$ cat src/rtl/hex_display_arbiter_if.sv
// Display arbitration bus: three requesters, one shared six-digit display.
// Requesters drive REQ/ADV/DATA; the arbiter returns GNT and the segments.
interface hex_display_arbiter_if;
  logic [0:2]  REQ;
  logic        ADV;
  logic [0:23] DATA0;
  logic [0:23] DATA1;
  logic [0:23] DATA2;
  logic [0:2]  GNT;
  logic [0:7]  HEX0;
  logic [0:7]  HEX1;
  logic [0:7]  HEX2;
  logic [0:7]  HEX3;
  logic [0:7]  HEX4;
  logic [0:7]  HEX5;

  modport master (
    output REQ, ADV, DATA0, DATA1, DATA2,
    input  GNT, HEX0, HEX1, HEX2, HEX3, HEX4, HEX5
  );

  modport slave (
    input  REQ, ADV, DATA0, DATA1, DATA2,
    output GNT, HEX0, HEX1, HEX2, HEX3, HEX4, HEX5
  );
endinterface

$ cat src/rtl/hex_display_arbiter.sv
// Round-robin arbiter sharing six 7-segment digits among three requesters.
// A grant is held for DWELL cycles unless dropped or advanced early.
module hex_display_arbiter #(
  parameter int DWELL = 50_000_000
) (
  input  logic CLOCK_50,
  input  logic RESET,
  hex_display_arbiter_if.slave bus
);

  localparam int CW = (DWELL > 1) ? $clog2(DWELL) : 1;
  localparam logic [CW-1:0] CMAX = CW'(DWELL - 1);

  typedef enum logic {
    IDLE,
    GRANT
  } state_t;

  state_t      state_q, state_d;
  logic [0:2]  gnt_q, gnt_d;
  logic [1:0]  last_q, last_d;
  logic [CW-1:0] cnt_q, cnt_d;
  logic [0:7]  hex_q [6];
  logic [0:7]  hex_d [6];

  logic [2:0]  pick_any;
  logic [2:0]  pick_oth;
  logic [CW-1:0] cnt_inc;
  logic [0:23] sel;

  function automatic logic [1:0] rr_next(
    input logic [1:0] i
  );
    return (i == 2'd2) ? 2'd0 : i + 2'd1;
  endfunction

  function automatic logic [0:2] onehot(
    input logic [1:0] i
  );
    logic [0:2] o;
    unique case (i)
      2'd0:    o = 3'b100;
      2'd1:    o = 3'b010;
      default: o = 3'b001;
    endcase
    return o;
  endfunction

  // {found, index}; the current owner is only eligible when incl is set
  function automatic logic [2:0] rr_pick(
    input logic [0:2] r,
    input logic [1:0] l,
    input logic       incl
  );
    logic [1:0] c1;
    logic [1:0] c2;
    logic [2:0] p;
    c1 = rr_next(l);
    c2 = rr_next(c1);
    p  = 3'b000;
    if (r[c1])
      p = {1'b1, c1};
    else if (r[c2])
      p = {1'b1, c2};
    else if (incl && r[l])
      p = {1'b1, l};
    return p;
  endfunction

  function automatic logic [0:7] seg(
    input logic [3:0] n
  );
    logic [0:7] s;
    unique case (n)
      4'h0:    s = 8'hC0;
      4'h1:    s = 8'hF9;
      4'h2:    s = 8'hA4;
      4'h3:    s = 8'hB0;
      4'h4:    s = 8'h99;
      4'h5:    s = 8'h92;
      4'h6:    s = 8'h82;
      4'h7:    s = 8'hF8;
      4'h8:    s = 8'h80;
      4'h9:    s = 8'h90;
      4'hA:    s = 8'h88;
      4'hB:    s = 8'h83;
      4'hC:    s = 8'hC6;
      4'hD:    s = 8'hA1;
      4'hE:    s = 8'h86;
      default: s = 8'h8E;
    endcase
    return s;
  endfunction

  always_comb begin
    state_d  = state_q;
    gnt_d    = gnt_q;
    last_d   = last_q;
    cnt_d    = cnt_q;
    pick_any = rr_pick(bus.REQ, last_q, 1'b1);
    pick_oth = rr_pick(bus.REQ, last_q, 1'b0);
    cnt_inc  = (cnt_q == CMAX) ? cnt_q : cnt_q + 1'b1;

    unique case (state_q)
      IDLE: begin
        if (pick_any[2]) begin
          state_d = GRANT;
          gnt_d   = onehot(pick_any[1:0]);
          last_d  = pick_any[1:0];
          cnt_d   = '0;
        end
      end
      default: begin
        // last_q always names the current owner while granted
        if (!bus.REQ[last_q]) begin
          if (pick_oth[2]) begin
            gnt_d  = onehot(pick_oth[1:0]);
            last_d = pick_oth[1:0];
            cnt_d  = '0;
          end else begin
            state_d = IDLE;
            gnt_d   = 3'b000;
            cnt_d   = '0;
          end
        end else if ((cnt_q == CMAX || bus.ADV)
                     && pick_oth[2]) begin
          gnt_d  = onehot(pick_oth[1:0]);
          last_d = pick_oth[1:0];
          cnt_d  = '0;
        end else begin
          cnt_d = cnt_inc;
        end
      end
    endcase
  end

  always_comb begin
    sel = bus.DATA0;
    unique case (1'b1)
      gnt_q[0]: sel = bus.DATA0;
      gnt_q[1]: sel = bus.DATA1;
      gnt_q[2]: sel = bus.DATA2;
      default:  sel = bus.DATA0;
    endcase
    for (int k = 0; k < 6; k++) begin
      hex_d[k] = (state_q == GRANT)
                 ? seg(sel[4*k +: 4])
                 : 8'hBF;
    end
  end

  always_ff @(posedge CLOCK_50) begin
    if (RESET) begin
      state_q <= IDLE;
      gnt_q   <= 3'b000;
      last_q  <= 2'd2;
      cnt_q   <= '0;
      for (int k = 0; k < 6; k++)
        hex_q[k] <= 8'hFF;
    end else begin
      state_q <= state_d;
      gnt_q   <= gnt_d;
      last_q  <= last_d;
      cnt_q   <= cnt_d;
      for (int k = 0; k < 6; k++)
        hex_q[k] <= hex_d[k];
    end
  end

  assign bus.GNT  = gnt_q;
  assign bus.HEX0 = hex_q[0];
  assign bus.HEX1 = hex_q[1];
  assign bus.HEX2 = hex_q[2];
  assign bus.HEX3 = hex_q[3];
  assign bus.HEX4 = hex_q[4];
  assign bus.HEX5 = hex_q[5];

endmodule

$ cat src/flat_wrapper.sv
// flat-port wrapper written by rule: the top's interface ports become plain ports
module hex_display_arbiter_flat 
#(
  parameter int DWELL = 50_000_000
)
  (CLOCK_50, RESET, bus_REQ, bus_ADV, bus_DATA0, bus_DATA1, bus_DATA2, bus_GNT, bus_HEX0, bus_HEX1, bus_HEX2, bus_HEX3, bus_HEX4, bus_HEX5);
  hex_display_arbiter_if bus_i ();
  input  logic CLOCK_50;
  input  logic RESET;
  input wire logic [$bits(bus_i.REQ)-1:0] bus_REQ;
  input wire logic [$bits(bus_i.ADV)-1:0] bus_ADV;
  input wire logic [$bits(bus_i.DATA0)-1:0] bus_DATA0;
  input wire logic [$bits(bus_i.DATA1)-1:0] bus_DATA1;
  input wire logic [$bits(bus_i.DATA2)-1:0] bus_DATA2;
  output wire logic [$bits(bus_i.GNT)-1:0] bus_GNT;
  output wire logic [$bits(bus_i.HEX0)-1:0] bus_HEX0;
  output wire logic [$bits(bus_i.HEX1)-1:0] bus_HEX1;
  output wire logic [$bits(bus_i.HEX2)-1:0] bus_HEX2;
  output wire logic [$bits(bus_i.HEX3)-1:0] bus_HEX3;
  output wire logic [$bits(bus_i.HEX4)-1:0] bus_HEX4;
  output wire logic [$bits(bus_i.HEX5)-1:0] bus_HEX5;
  assign bus_i.REQ = bus_REQ;
  assign bus_i.ADV = bus_ADV;
  assign bus_i.DATA0 = bus_DATA0;
  assign bus_i.DATA1 = bus_DATA1;
  assign bus_i.DATA2 = bus_DATA2;
  assign bus_GNT = bus_i.GNT;
  assign bus_HEX0 = bus_i.HEX0;
  assign bus_HEX1 = bus_i.HEX1;
  assign bus_HEX2 = bus_i.HEX2;
  assign bus_HEX3 = bus_i.HEX3;
  assign bus_HEX4 = bus_i.HEX4;
  assign bus_HEX5 = bus_i.HEX5;
  hex_display_arbiter #(.DWELL(DWELL)) u_core (.CLOCK_50(CLOCK_50), .RESET(RESET), .bus(bus_i));
endmodule
$ cat config.mk
export PLATFORM = asap7
export DESIGN_NAME = hex_display_arbiter_flat
export DESIGN_NICKNAME = d
export VERILOG_FILES = /design/src/rtl/hex_display_arbiter_if.sv /design/src/rtl/hex_display_arbiter.sv /design/src/flat_wrapper.sv
export SDC_FILE = /design/constraint.sdc
export NUM_CORES = 1
export LEC_CHECK = 0
export BUFFER_PORTS_ARGS = -buffer_cell BUFx4_ASAP7_75t_R
export CORE_MARGIN = 1.2
export CORE_UTILIZATION = 35
export CORNER = BC
export CTS_CLUSTER_SIZE = 30
export DETAILED_ROUTE_END_ITERATION = 8
export PLACE_DENSITY = 0.57
export REMOVE_ABC_BUFFERS = 1
export SYNTH_ARGS = -nofsm -noshare
export SYNTH_HDL_FRONTEND = slang
export SYNTH_SLANG_ARGS = --single-unit
$ cat constraint.sdc
# times in ps, capacitances in fF
create_clock -name CLOCK_50 -period 550 [get_ports CLOCK_50]
set_clock_uncertainty 10 [all_clocks]
set_input_delay 82.5 -clock CLOCK_50 [delete_from_list [all_inputs] [get_ports CLOCK_50]]
set_output_delay 82.5 -clock CLOCK_50 [all_outputs]
set_load 10 [all_outputs]
==> run_results.csv, run 1 <==
group,metric,value,unit
min_path,min_delay_path_depth,1,
detailed_routing,highest_layer,"M5",
placement,hpwl,1190,um
timing,rsz0062_at_grt,"no",
timing,period_share,0.572,
worst_setup_path,worst-endpoint-arrival,222,ps
detailed_routing,m3WireLength,738,um
detailed_routing,vias,5456,
worst_setup_path,path_class,"reg -> out",
worst_setup_path,slowest_stage,"INVx1",
grt,gr-usage-all-layers,0.0688,
timing,slew_viol_final,0,
logic_synthesis,syn_inst,580,
detailed_routing,drt_iter0_drc,144,
logic_synthesis,postSynthAreaPerCell,0.118,um2
worst_setup_path,reg2reg_depth,7,
clocking,clkLatencyLatePin,48,ps
cells_and_area,syn2layout_area_growth,21.3,%
floorplanning,start_util,0.358,
placement,gp_congestion,0.561,
placement,placed_area,80.8,um2
worst_setup_path,end_kind,"output pin",
floorplanning,core_area,191,um2
clocking,postCtsSetupBuffers,0,
clocking,cts_hold_buffers,0,
clocking,clkTransAtPathRegs,18,ps
timing,setup_viol,0,
timing,layout_min_cycle_time,315,ps
logic_synthesis,ys_seq_area_frac,0.316,
floorplanning,num_rows,51,
clocking,cts.sinks,74,
worst_setup_path,worstPathCellList,"INVx1, BUFx4",
detailed_routing,routed_wl,1580,um
worst_setup_path,crit_buf_inv,2,
grt,grt_first_pass_wirelength,2400,um
detailed_routing,wl_per_cell,2.02,um
floorplanning,ios,129,
detailed_routing,post_drt_via_cell_ratio,6.98,
clocking,cts_tree,"built",
timing,worst_slew_pin_slew,180,ps
min_path,min_from,"u_core.cnt_q[23]",
cells_and_area,diodes,0,
timing,fin_setup_tns,0,ps
clocking,h-tree-depth,3,
timing,relSlewSlack,0.437,
placement,dpl.cell_count,767,
cells_and_area,fill_cells,956,
clocking,cts_root_buf,"BUFx4",
clocking,cts_max_path_buffers,2,
grt,grt_max_degree,37,
detailed_routing,ant_nets,0,
timing,fin_hold_ws,34.4,ps
min_path,min_to,"u_core.cnt_q[23]",
logic_synthesis,yosys-top-cells-area,"DFFHQNx1, AO21x1, INVx1",
worst_setup_path,slowest_delay,76,ps
worst_setup_path,reg2reg_setup_slack,243,ps
logic_synthesis,synth-seq-cells,74,
cells_and_area,fin_nets,754,
clocking,cts_resized,0,
clocking,cts_buffers,9,
worst_setup_path,start_kind,"flop",
timing,fmax,3180,MHz
detailed_routing,wl_m4,121,um
cells_and_area,finish.instance_area,82.9,um2
floorplanning,die_area,268,um2
job,maxCapViolCount,0,
power,p_leak,51.3,nW
detailed_routing,drt-m2-wl,641,um
worst_setup_path,crit_family,"buffers and inverters",
timing,hold_violations,0,
cells_and_area,stdcell_count,782,
floorplanning,die_h,16.4,um
power,ir_drop,1750,uV
worst_setup_path,r2r-end,"u_core.cnt_q[5]",
worst_setup_path,critPathMaxFanout,32,
logic_synthesis,yosys.area.top_type,"DFFHQNx1",
cells_and_area,seq_area,21.6,um2
logic_synthesis,yosysUniqueCellTypes,32,
status,status,"completed",
grt,grt_pass1_vias,4991,
power,finalPower,0.000751,W
min_path,hp-class,"reg -> reg",
logic_synthesis,yosysWarnings,2,
detailed_routing,firstDrtPassIters,4,
logic_synthesis,syn_area,68.3,um2
grt,grt_overflow,0,
cells_and_area,layout-drive-gt1-share,0.340,
floorplanning,die_x,16.4,um
power,powerDensity,9070,nW/um2
detailed_routing,drc,0,
worst_setup_path,crit_required,458,ps
cells_and_area,multiInputGateArea,39.6,um2
worst_setup_path,r2r_start,"u_core.cnt_q[12]",
logic_synthesis,synth_top_area_frac,0.316,
placement,io_buffers,122,
-- layer usage --
layer / up-vias / track usage
M6: 0 / 0
M1: 2227 / -
M5: 0 / 0.0251
M3: 300 / 0.136
M2: 2857 / 0.155
M7: - / 0
M4: 72 / 0.0181
-- layout make-up --
type                       count  area share
tie                            6     0.00317
timing repair buffer         122       0.150
sequential                    74       0.260
multi-input combinational    373       0.478
clock buffer                  13      0.0229
tap                          102      0.0359
inverter                      90      0.0475
clock inverter                 2     0.00211
-- synthesized netlist by cell type, drive strengths merged --
master   n
AND2    28
AND3    23
AND4     9
AND5     1
AO21    74
AO211    2
AO22    25
AO221   26
AO31     1
AO32    11
AOI21   14
AOI211   4
BUF     42
DFFHQN  74
INV     90
MAJ      6
NAND2   10
NOR2    26
OA21    11
OA211   13
OA31     2
OAI21   14
OR2     14
OR3     33
OR4     11
OR5      3
TIEHI    1
XNOR2    8
XOR2     4
-- layout by cell type, fill, tap and decap left out, types with 9 or more instances in the layout --
| cell type | instances |
|---|---|
| NAND2x1 | 10 |
| AOI21x1 | 14 |
| OR4x1 | 11 |
| AO21x1 | 74 |
| AO22x1 | 25 |
| AO221x1 | 26 |
| OAI21x1 | 14 |
| NOR2x1 | 26 |
| BUFx4 | 131 |
| AO32x1 | 11 |
| OR3x1 | 28 |
| AND3x1 | 23 |
| OR2x2 | 14 |
| OA21x2 | 11 |
| INVx1 | 90 |
| AND2x2 | 28 |
| DFFHQNx1 | 74 |
| OA211x2 | 13 |
| AND4x1 | 9 |
-- registers in the layout (all words and copies together) (netlist names) --
name,flops
u_core.bus.GNT,3
u_core.last_q,2
u_core.state_q,1
u_core.cnt_q,26
u_core.hex_q,42
-- kinds of logic after synthesis --
group / Yosys count / share of synthesized area
AO/OA/AOI/OAI: 197 / 0.330
XOR/XNOR: 12 / 0.0282
adder cells (fa/ha/maj): 6 / 0.0115
buffers and inverters: 132 / 0.104
flip-flops: 74 / 0.316
other: 1 / 0.000640
AND/OR/NAND/NOR: 158 / 0.209
-- per-stage QoR --
| stage | setup slack [ps] | util |
|---|---|---|
| floorplan | 260 | - |
| global placement | 243 | 0.423 |
| detailed placement | 240 | 0.423 |
| CTS | 231 | 0.434 |
| global route | 222 | 0.434 |
| finish | 235 | 0.434 |
-- worst max-delay path by stage --
stage / from / to / cells after the start
finish: u_core.bus.GNT[1] / bus_GNT[1] / 2
floorplan: u_core.cnt_q[12] / u_core.cnt_q[5] / 7
global route: u_core.bus.GNT[1] / bus_GNT[1] / 2
global placement: u_core.cnt_q[12] / u_core.cnt_q[5] / 7
detailed placement: u_core.cnt_q[12] / u_core.cnt_q[5] / 7
CTS: u_core.bus.GNT[1] / bus_GNT[1] / 2
-- power breakdown --
group          internal, W  switching, W
registers         0.000229    0.00000917
logic             0.000152      0.000194
clock network    0.0000923     0.0000747
No activity file was read; power rests on OpenSTA's default activity.
==> inputs of run 2 (changes only) <==
--- a/config.mk
+++ b/config.mk
@@ -5,13 +5,14 @@
 export SDC_FILE = /design/constraint.sdc
 export NUM_CORES = 1
 export LEC_CHECK = 0
+export ABC_AREA = 1
 export BUFFER_PORTS_ARGS = -buffer_cell BUFx4_ASAP7_75t_R
 export CORE_MARGIN = 1.2
 export CORE_UTILIZATION = 35
 export CORNER = BC
 export CTS_CLUSTER_SIZE = 30
 export DETAILED_ROUTE_END_ITERATION = 8
-export PLACE_DENSITY = 0.57
+export PLACE_DENSITY = 0.56
 export REMOVE_ABC_BUFFERS = 1
 export SYNTH_ARGS = -nofsm -noshare
 export SYNTH_HDL_FRONTEND = slang
==> constraint.sdc (replaced) <==
# times in ps, capacitances in fF
create_clock -name CLOCK_50 -period 300 [get_ports CLOCK_50]
set_clock_uncertainty 10 [all_clocks]
set_input_delay 45 -clock CLOCK_50 [delete_from_list [all_inputs] [get_ports CLOCK_50]]
set_output_delay 45 -clock CLOCK_50 [all_outputs]
set_load 10 [all_outputs]
==> run_results.csv, run 2 <==
group,metric,value,unit
grt,gr-usage-all-layers,0.0704,
logic_synthesis,yosys.area_share.xor_xnor,0.0175,
min_path,min_delay_path_depth,4,
cells_and_area,syn2layout_area_growth,19.9,%
detailed_routing,vias,6079,
power,p_clk_frac,0.149,
worst_setup_path,path_class,"reg -> reg",
power,swShare,0.458,
cells_and_area,stdcell_count,991,
detailed_routing,drc,0,
logic_synthesis,synth_compound_area_frac,0.249,
cells_and_area,layout-drive-gt1-share,0.305,
worst_setup_path,end_kind,"flop",
clocking,cts_tree,"built",
power,p_leak,63.6,nW
timing,period_share,0.893,
floorplanning,die_h,17.8,um
cells_and_area,diodes,0,
floorplanning,die_x,17.8,um
logic_synthesis,synthAdderAreaFrac,0,
placement,place_ws,28.9,ps
grt,grt_max_degree,25,
timing,fin_hold_ws,25.7,ps
min_path,min_to,"u_core.hex_q[0][29]",
worst_setup_path,crit_family,"compound AO/OA/AOI/OAI gates",
cells_and_area,final_util,0.429,
cells_and_area,largest_reg_flops,42,
floorplanning,die_area,315,um2
worst_setup_path,slowest_delay,64,ps
timing,hold_violations,0,
placement,dpl.cell_count,975,
power,share_comb_of_total_power,0.569,
clocking,clkTransAtPathRegs,19,ps
timing,slew_viol_final,0,
power,p_int,0.000922,W
cells_and_area,final_cell_mix,"BUFx4, NAND2x1, INVx1",
cells_and_area,fin_nets,952,
power,ir_drop,3290,uV
logic_synthesis,syn_inst,752,
clocking,cts_max_path_buffers,2,
worst_setup_path,critPathMaxFanout,10,
logic_synthesis,synth_comb_area_leader,"simple AND/OR/NAND/NOR gates",
timing,setup_viol,0,
worst_setup_path,worst-endpoint-arrival,295,ps
timing,layout_min_cycle_time,268,ps
detailed_routing,drt_iter0_drc,125,
logic_synthesis,ys.flop_type,"DFFHQNx1",
logic_synthesis,ys_seq_area_frac,0.261,
power,seqPwrFrac,0.282,
logic_synthesis,postSynthAreaPerCell,0.110,um2
detailed_routing,ant_nets,0,
logic_synthesis,syn_area,82.6,um2
clocking,h-tree-depth,3,
detailed_routing,firstDrtPassIters,3,
worst_setup_path,slowest_stage,"DFFHQNx1",
timing,rsz0062_at_grt,"no",
worst_setup_path,crit_required,327,ps
timing,relSlewSlack,0.713,
logic_synthesis,synthSimpleGateAreaFrac,0.375,
grt,grt_pass1_vias,5979,
timing,fin_setup_tns,0,ps
logic_synthesis,synth_commonest_cells,"NAND2x1, INVx1, NOR2x1, DFFHQNx1, AND2x2",
placement,hpwl,1470,um
detailed_routing,wl_per_cell,1.81,um
cells_and_area,final_common_cell,"BUFx4",
min_path,hp-class,"in -> reg",
cells_and_area,top_register,"u_core.hex_q",
clocking,cts.sinks,74,
floorplanning,start_util,0.357,
floorplanning,ios,129,
cells_and_area,fill_cells,1230,
logic_synthesis,yosys.area.top_type,"DFFHQNx1",
grt,grt_overflow,0,
power,powerDensity,17200,nW/um2
timing,fmax,3730,MHz
logic_synthesis,synth-seq-cells,74,
clocking,clkLatencyLatePin,49,ps
timing,worst_slew_pin_slew,91.8,ps
worst_setup_path,r2r_start,"u_core.last_q[1]",
worst_setup_path,worstPathCellList,"INVx3, NOR2x2, NAND2x1, NAND2x2, NOR2x2, INVx1, AOI21x1, AOI21x1, NAND2x1, AOI21x1",
logic_synthesis,synth_most_common_cell,"NAND2x1",
worst_setup_path,crit_buf_inv,2,
worst_setup_path,r2r-end,"u_core.cnt_q[7]",
clocking,cts_buffers,9,
placement,io_buffers,122,
job,maxCapViolCount,0,
floorplanning,num_rows,56,
logic_synthesis,yosysWarnings,2,
worst_setup_path,start_kind,"flop",
clocking,postCtsSetupBuffers,0,
timing,fin_ws,32.0,ps
detailed_routing,post_drt_via_cell_ratio,6.13,
min_path,min_from,"bus_DATA2[11]",
detailed_routing,routed_wl,1800,um
power,switching_power,0.000779,W
logic_synthesis,yosysUniqueCellTypes,33,
clocking,cts_resized,0,
logic_synthesis,async_reset_ff_frac,0,
placement,gp_congestion,0.543,
clocking,cts_root_buf,"BUFx4",
clocking,cts_hold_buffers,0,
logic_synthesis,yosys-top-cells-area,"DFFHQNx1, NAND2x1, NOR2x1",
worst_setup_path,reg2reg_setup_slack,32,ps
logic_synthesis,synth_top_area_frac,0.261,
floorplanning,core_area,231,um2
worst_setup_path,reg2reg_depth,10,
grt,grt_first_pass_wirelength,2910,um
worst_setup_path,crit_top_cell,"AOI21x1",
status,status,"completed",
==> run 2: cell count changes after synthesis, sizes merged, moves of 28 or more <==
cell and change:
NAND2 +122, NOR2 +64, AO21 -44, AOI21 +39, AND2 +33, INV +33, OAI21 +28
==> run 2: tightest hold or removal path, cell delays in order <==
cell and delay (ps):
BUFx4 15, NAND2x1 5, AND2x2 16, AO21x1 15
==> run 2: logic make-up after synthesis <==
| group | Yosys count |
|---|---|
| other cells | 1 |
| buf+inv | 155 |
| flops | 74 |
| simple gates | 333 |
| compound gates | 180 |
| xor+xnor | 9 |
==> run 2: worst max path at each step <==
stage / to / slack (ps) / cells past startpoint / start
global route: u_core.cnt_q[20] / 19 / 10 / u_core.last_q[1]
finish: u_core.cnt_q[7] / 32 / 10 / u_core.last_q[1]
detailed placement: u_core.cnt_q[19] / 29 / 10 / u_core.last_q[1]
floorplan: u_core.hex_q[0][40] / -14 / 6 / u_core.bus.GNT[1]
global placement: u_core.cnt_q[20] / 34 / 10 / u_core.last_q[1]
CTS: u_core.cnt_q[7] / 31 / 10 / u_core.last_q[1]
==> run 2: cell type report <==
cell class	count	area [um2]	share of cell area
clock buffers	12	1.34	0.0135
inverters	123	5.44	0.0549
multi-input cells	522	52.9	0.534
clock inverters	4	0.292	0.00294
flip-flops and latches	74	21.6	0.218
well taps	112	3.27	0.0330
repair buffers	138	14.0	0.141
tie cells	6	0.262	0.00265
==> run 2: stage by stage <==
step | area, um2 | total power, W
4_1_cts | 99.1 | 0.00172
6_report | 99.1 | 0.00170
2_1_floorplan | 80.2 | 0.00127
3_3_place_gp | 97.4 | 0.00147
3_5_place_dp | 97.4 | 0.00147
5_1_grt | 99.1 | 0.00177
==> run 2: metal layers <==
layer / wire, um / GRT usage / vias up
M1: - / - / 2615
M2: 736 / 0.155 / 3131
M3: 809 / 0.133 / 257
M4: 166 / 0.0317 / 76
M5: 82 / 0.0254 / 0
M6: 0 / 0 / 0
M7: 0 / 0 / -
==> run 2: power by group through the flow <==
stage	clock (W)	combinational (W)	sequential (W)
2_1_floorplan	0	0.000772	0.000495
3_3_place_gp	0	0.000978	0.000494
3_5_place_dp	0	0.000976	0.000494
4_1_cts	0.000260	0.000978	0.000479
5_1_grt	0.000270	0.00102	0.000481
6_report	0.000254	0.000968	0.000479
==> inputs of run 3 (changes only) <==
--- a/config.mk
+++ b/config.mk
@@ -7,9 +7,12 @@
 export LEC_CHECK = 0
 export ABC_AREA = 1
 export BUFFER_PORTS_ARGS = -buffer_cell BUFx4_ASAP7_75t_R
+export CORE_ASPECT_RATIO = 2
 export CORE_MARGIN = 1.2
 export CORE_UTILIZATION = 35
 export CORNER = BC
+export CTS_BUF_LIST = BUFx16f_ASAP7_75t_R
+export CTS_CLUSTER_DIAMETER = 8
 export CTS_CLUSTER_SIZE = 30
 export DETAILED_ROUTE_END_ITERATION = 8
 export PLACE_DENSITY = 0.56
==> run_results.csv, run 3 (synthesis results as in run 2) <==
group,metric,value,unit
floorplanning,start_util,0.359,
placement,io_buffers,122,
grt,grt_max_degree,26,
timing,relSlewSlack,0.676,
clocking,cts_max_path_buffers,2,
worst_setup_path,end_kind,"flop",
floorplanning,die_area,320,um2
clocking,postCtsSetupBuffers,0,
worst_setup_path,r2r-end,"u_core.cnt_q[20]",
detailed_routing,ant_nets,0,
clocking,cts.sinks,74,
clocking,cts_buffers,9,
grt,m4_usage,0.0276,
worst_setup_path,worst-endpoint-arrival,293,ps
cells_and_area,diodes,0,
grt,top_usage_layer,"M3",
power,powerDensity,19000,nW/um2
cells_and_area,syn2layout_area_growth,23.7,%
grt,grt_pass1_vias,6087,
placement,gp_congestion,0.543,
detailed_routing,post_drt_via_cell_ratio,5.79,
timing,slew_viol_final,0,
power,p_leak,65.6,nW
timing,worst_slew_pin_slew,104,ps
detailed_routing,drt_iter0_drc,62,
floorplanning,die_h,24.1,um
clocking,cts_resized,0,
cells_and_area,layout-drive-gt1-share,0.301,
cells_and_area,fin_nets,949,
worst_setup_path,reg2reg_depth,10,
job,maxCapViolCount,0,
min_path,min_delay_path_depth,1,
worst_setup_path,start_kind,"flop",
floorplanning,die_x,13.3,um
timing,hold_violations,0,
power,seqPwrFrac,0.249,
worst_setup_path,reg2reg_setup_slack,27,ps
detailed_routing,drc,0,
worst_setup_path,r2r_start,"u_core.last_q[1]",
cells_and_area,final_cell_mix,"NAND2x1, BUFx4, INVx1",
grt,grt_overflow,0,
power,p_clk_frac,0.255,
grt,use_m2,0.119,
clocking,cts_tree,"built",
timing,period_share,0.911,
timing,rsz0062_at_grt,"no",
clocking,cts_root_buf,"BUFx16f",
detailed_routing,firstDrtPassIters,4,
worst_setup_path,crit_required,320,ps
timing,fmax,3660,MHz
detailed_routing,vias,5988,
min_path,min_from,"u_core.bus.GNT[0]",
detailed_routing,wl_per_cell,1.83,um
grt,gr-usage-all-layers,0.0736,
power,ir_drop,6170,uV
grt,grt_use_m3,0.180,
grt,grt_first_pass_wirelength,3000,um
placement,hpwl,1600,um
floorplanning,ios,129,
worst_setup_path,path_class,"reg -> reg",
power,share_comb_of_total_power,0.496,
worst_setup_path,critPathMaxFanout,10,
detailed_routing,routed_wl,1900,um
min_path,min_to,"u_core.bus.GNT[0]",
cells_and_area,top_register,"u_core.hex_q",
placement,place_ws,26.4,ps
power,swShare,0.422,
power,p_int,0.00112,W
cells_and_area,largest_reg_flops,42,
clocking,clkLatencyLatePin,40,ps
min_path,hp-class,"reg -> reg",
timing,layout_min_cycle_time,273,ps
clocking,cts_hold_buffers,0,
floorplanning,core_area,230,um2
clocking,h-tree-depth,3,
clocking,clkTransAtPathRegs,9,ps
timing,fin_ws,26.8,ps
timing,fin_hold_ws,26.9,ps
status,status,"completed",
cells_and_area,fill_cells,1237,
cells_and_area,final_common_cell,"NAND2x1",
power,switching_power,0.000820,W
timing,setup_viol,0,
floorplanning,num_rows,79,
[run 3: how the worst max path moves through the flow]
stage / from / end / slack [ps] / cells after the start
detailed placement: u_core.last_q[1] / u_core.cnt_q[20] / 26 / 10
global placement: u_core.last_q[1] / u_core.cnt_q[20] / 32 / 10
global route: u_core.last_q[1] / u_core.cnt_q[15] / 17 / 10
CTS: u_core.last_q[1] / u_core.cnt_q[20] / 28 / 10
floorplan: u_core.bus.GNT[1] / u_core.hex_q[0][40] / -14 / 6
finish: u_core.last_q[1] / u_core.cnt_q[20] / 27 / 10
[run 3: critical path, stage by stage (launching register included)]
cell and delay [ps]:
DFFHQNx1 60, INVx3 17, NOR2x2 12, OAI21x1 15
NAND2x2 11, NOR2x2 13, INVx1 9, AOI21x1 36
AOI21x1 43, NAND2x1 24, AOI21x1 9
[run 3: power by group through the flow]
stage | registers, W | logic, W | clock network, W
after floorplan | 0.000495 | 0.000772 | 0
after global placement | 0.000494 | 0.000971 | 0
after detailed placement | 0.000494 | 0.000971 | 0
after CTS | 0.000485 | 0.000972 | 0.000501
after global routing | 0.000486 | 0.00101 | 0.000513
final | 0.000484 | 0.000963 | 0.000495
[run 3: layout make-up]
class                      count  area [um2]  share of cell area
tap                          158        4.61              0.0451
timing repair buffer         135        13.6               0.134
sequential                    74        21.6               0.211
tie                            6       0.262             0.00257
inverter                     123        5.44              0.0532
multi-input combinational    522        52.9               0.518
clock buffer                  10        3.21              0.0314
clock inverter                 6       0.481             0.00471
[run 3: metal layers]
layer  wire [um]  part of all wire
M2           586              0.31
M6             0                 0
M3          1100              0.58
M5            73             0.039
M4           136             0.072
M7             0                 0
[run 3: stage by stage]
step | std cells | TNS, ps | utilization | power (W) | area (um2)
after floorplan | 725 | -54.6 | - | 0.00127 | 80.2
after detailed placement | 1018 | 0 | 0.427 | 0.00147 | 98.5
final | 1034 | 0 | 0.443 | 0.00194 | 102
after global placement | 1018 | 0 | 0.427 | 0.00147 | 98.5
after CTS | 1034 | 0 | 0.443 | 0.00196 | 102
after global routing | 1034 | 0 | 0.443 | 0.00201 | 102
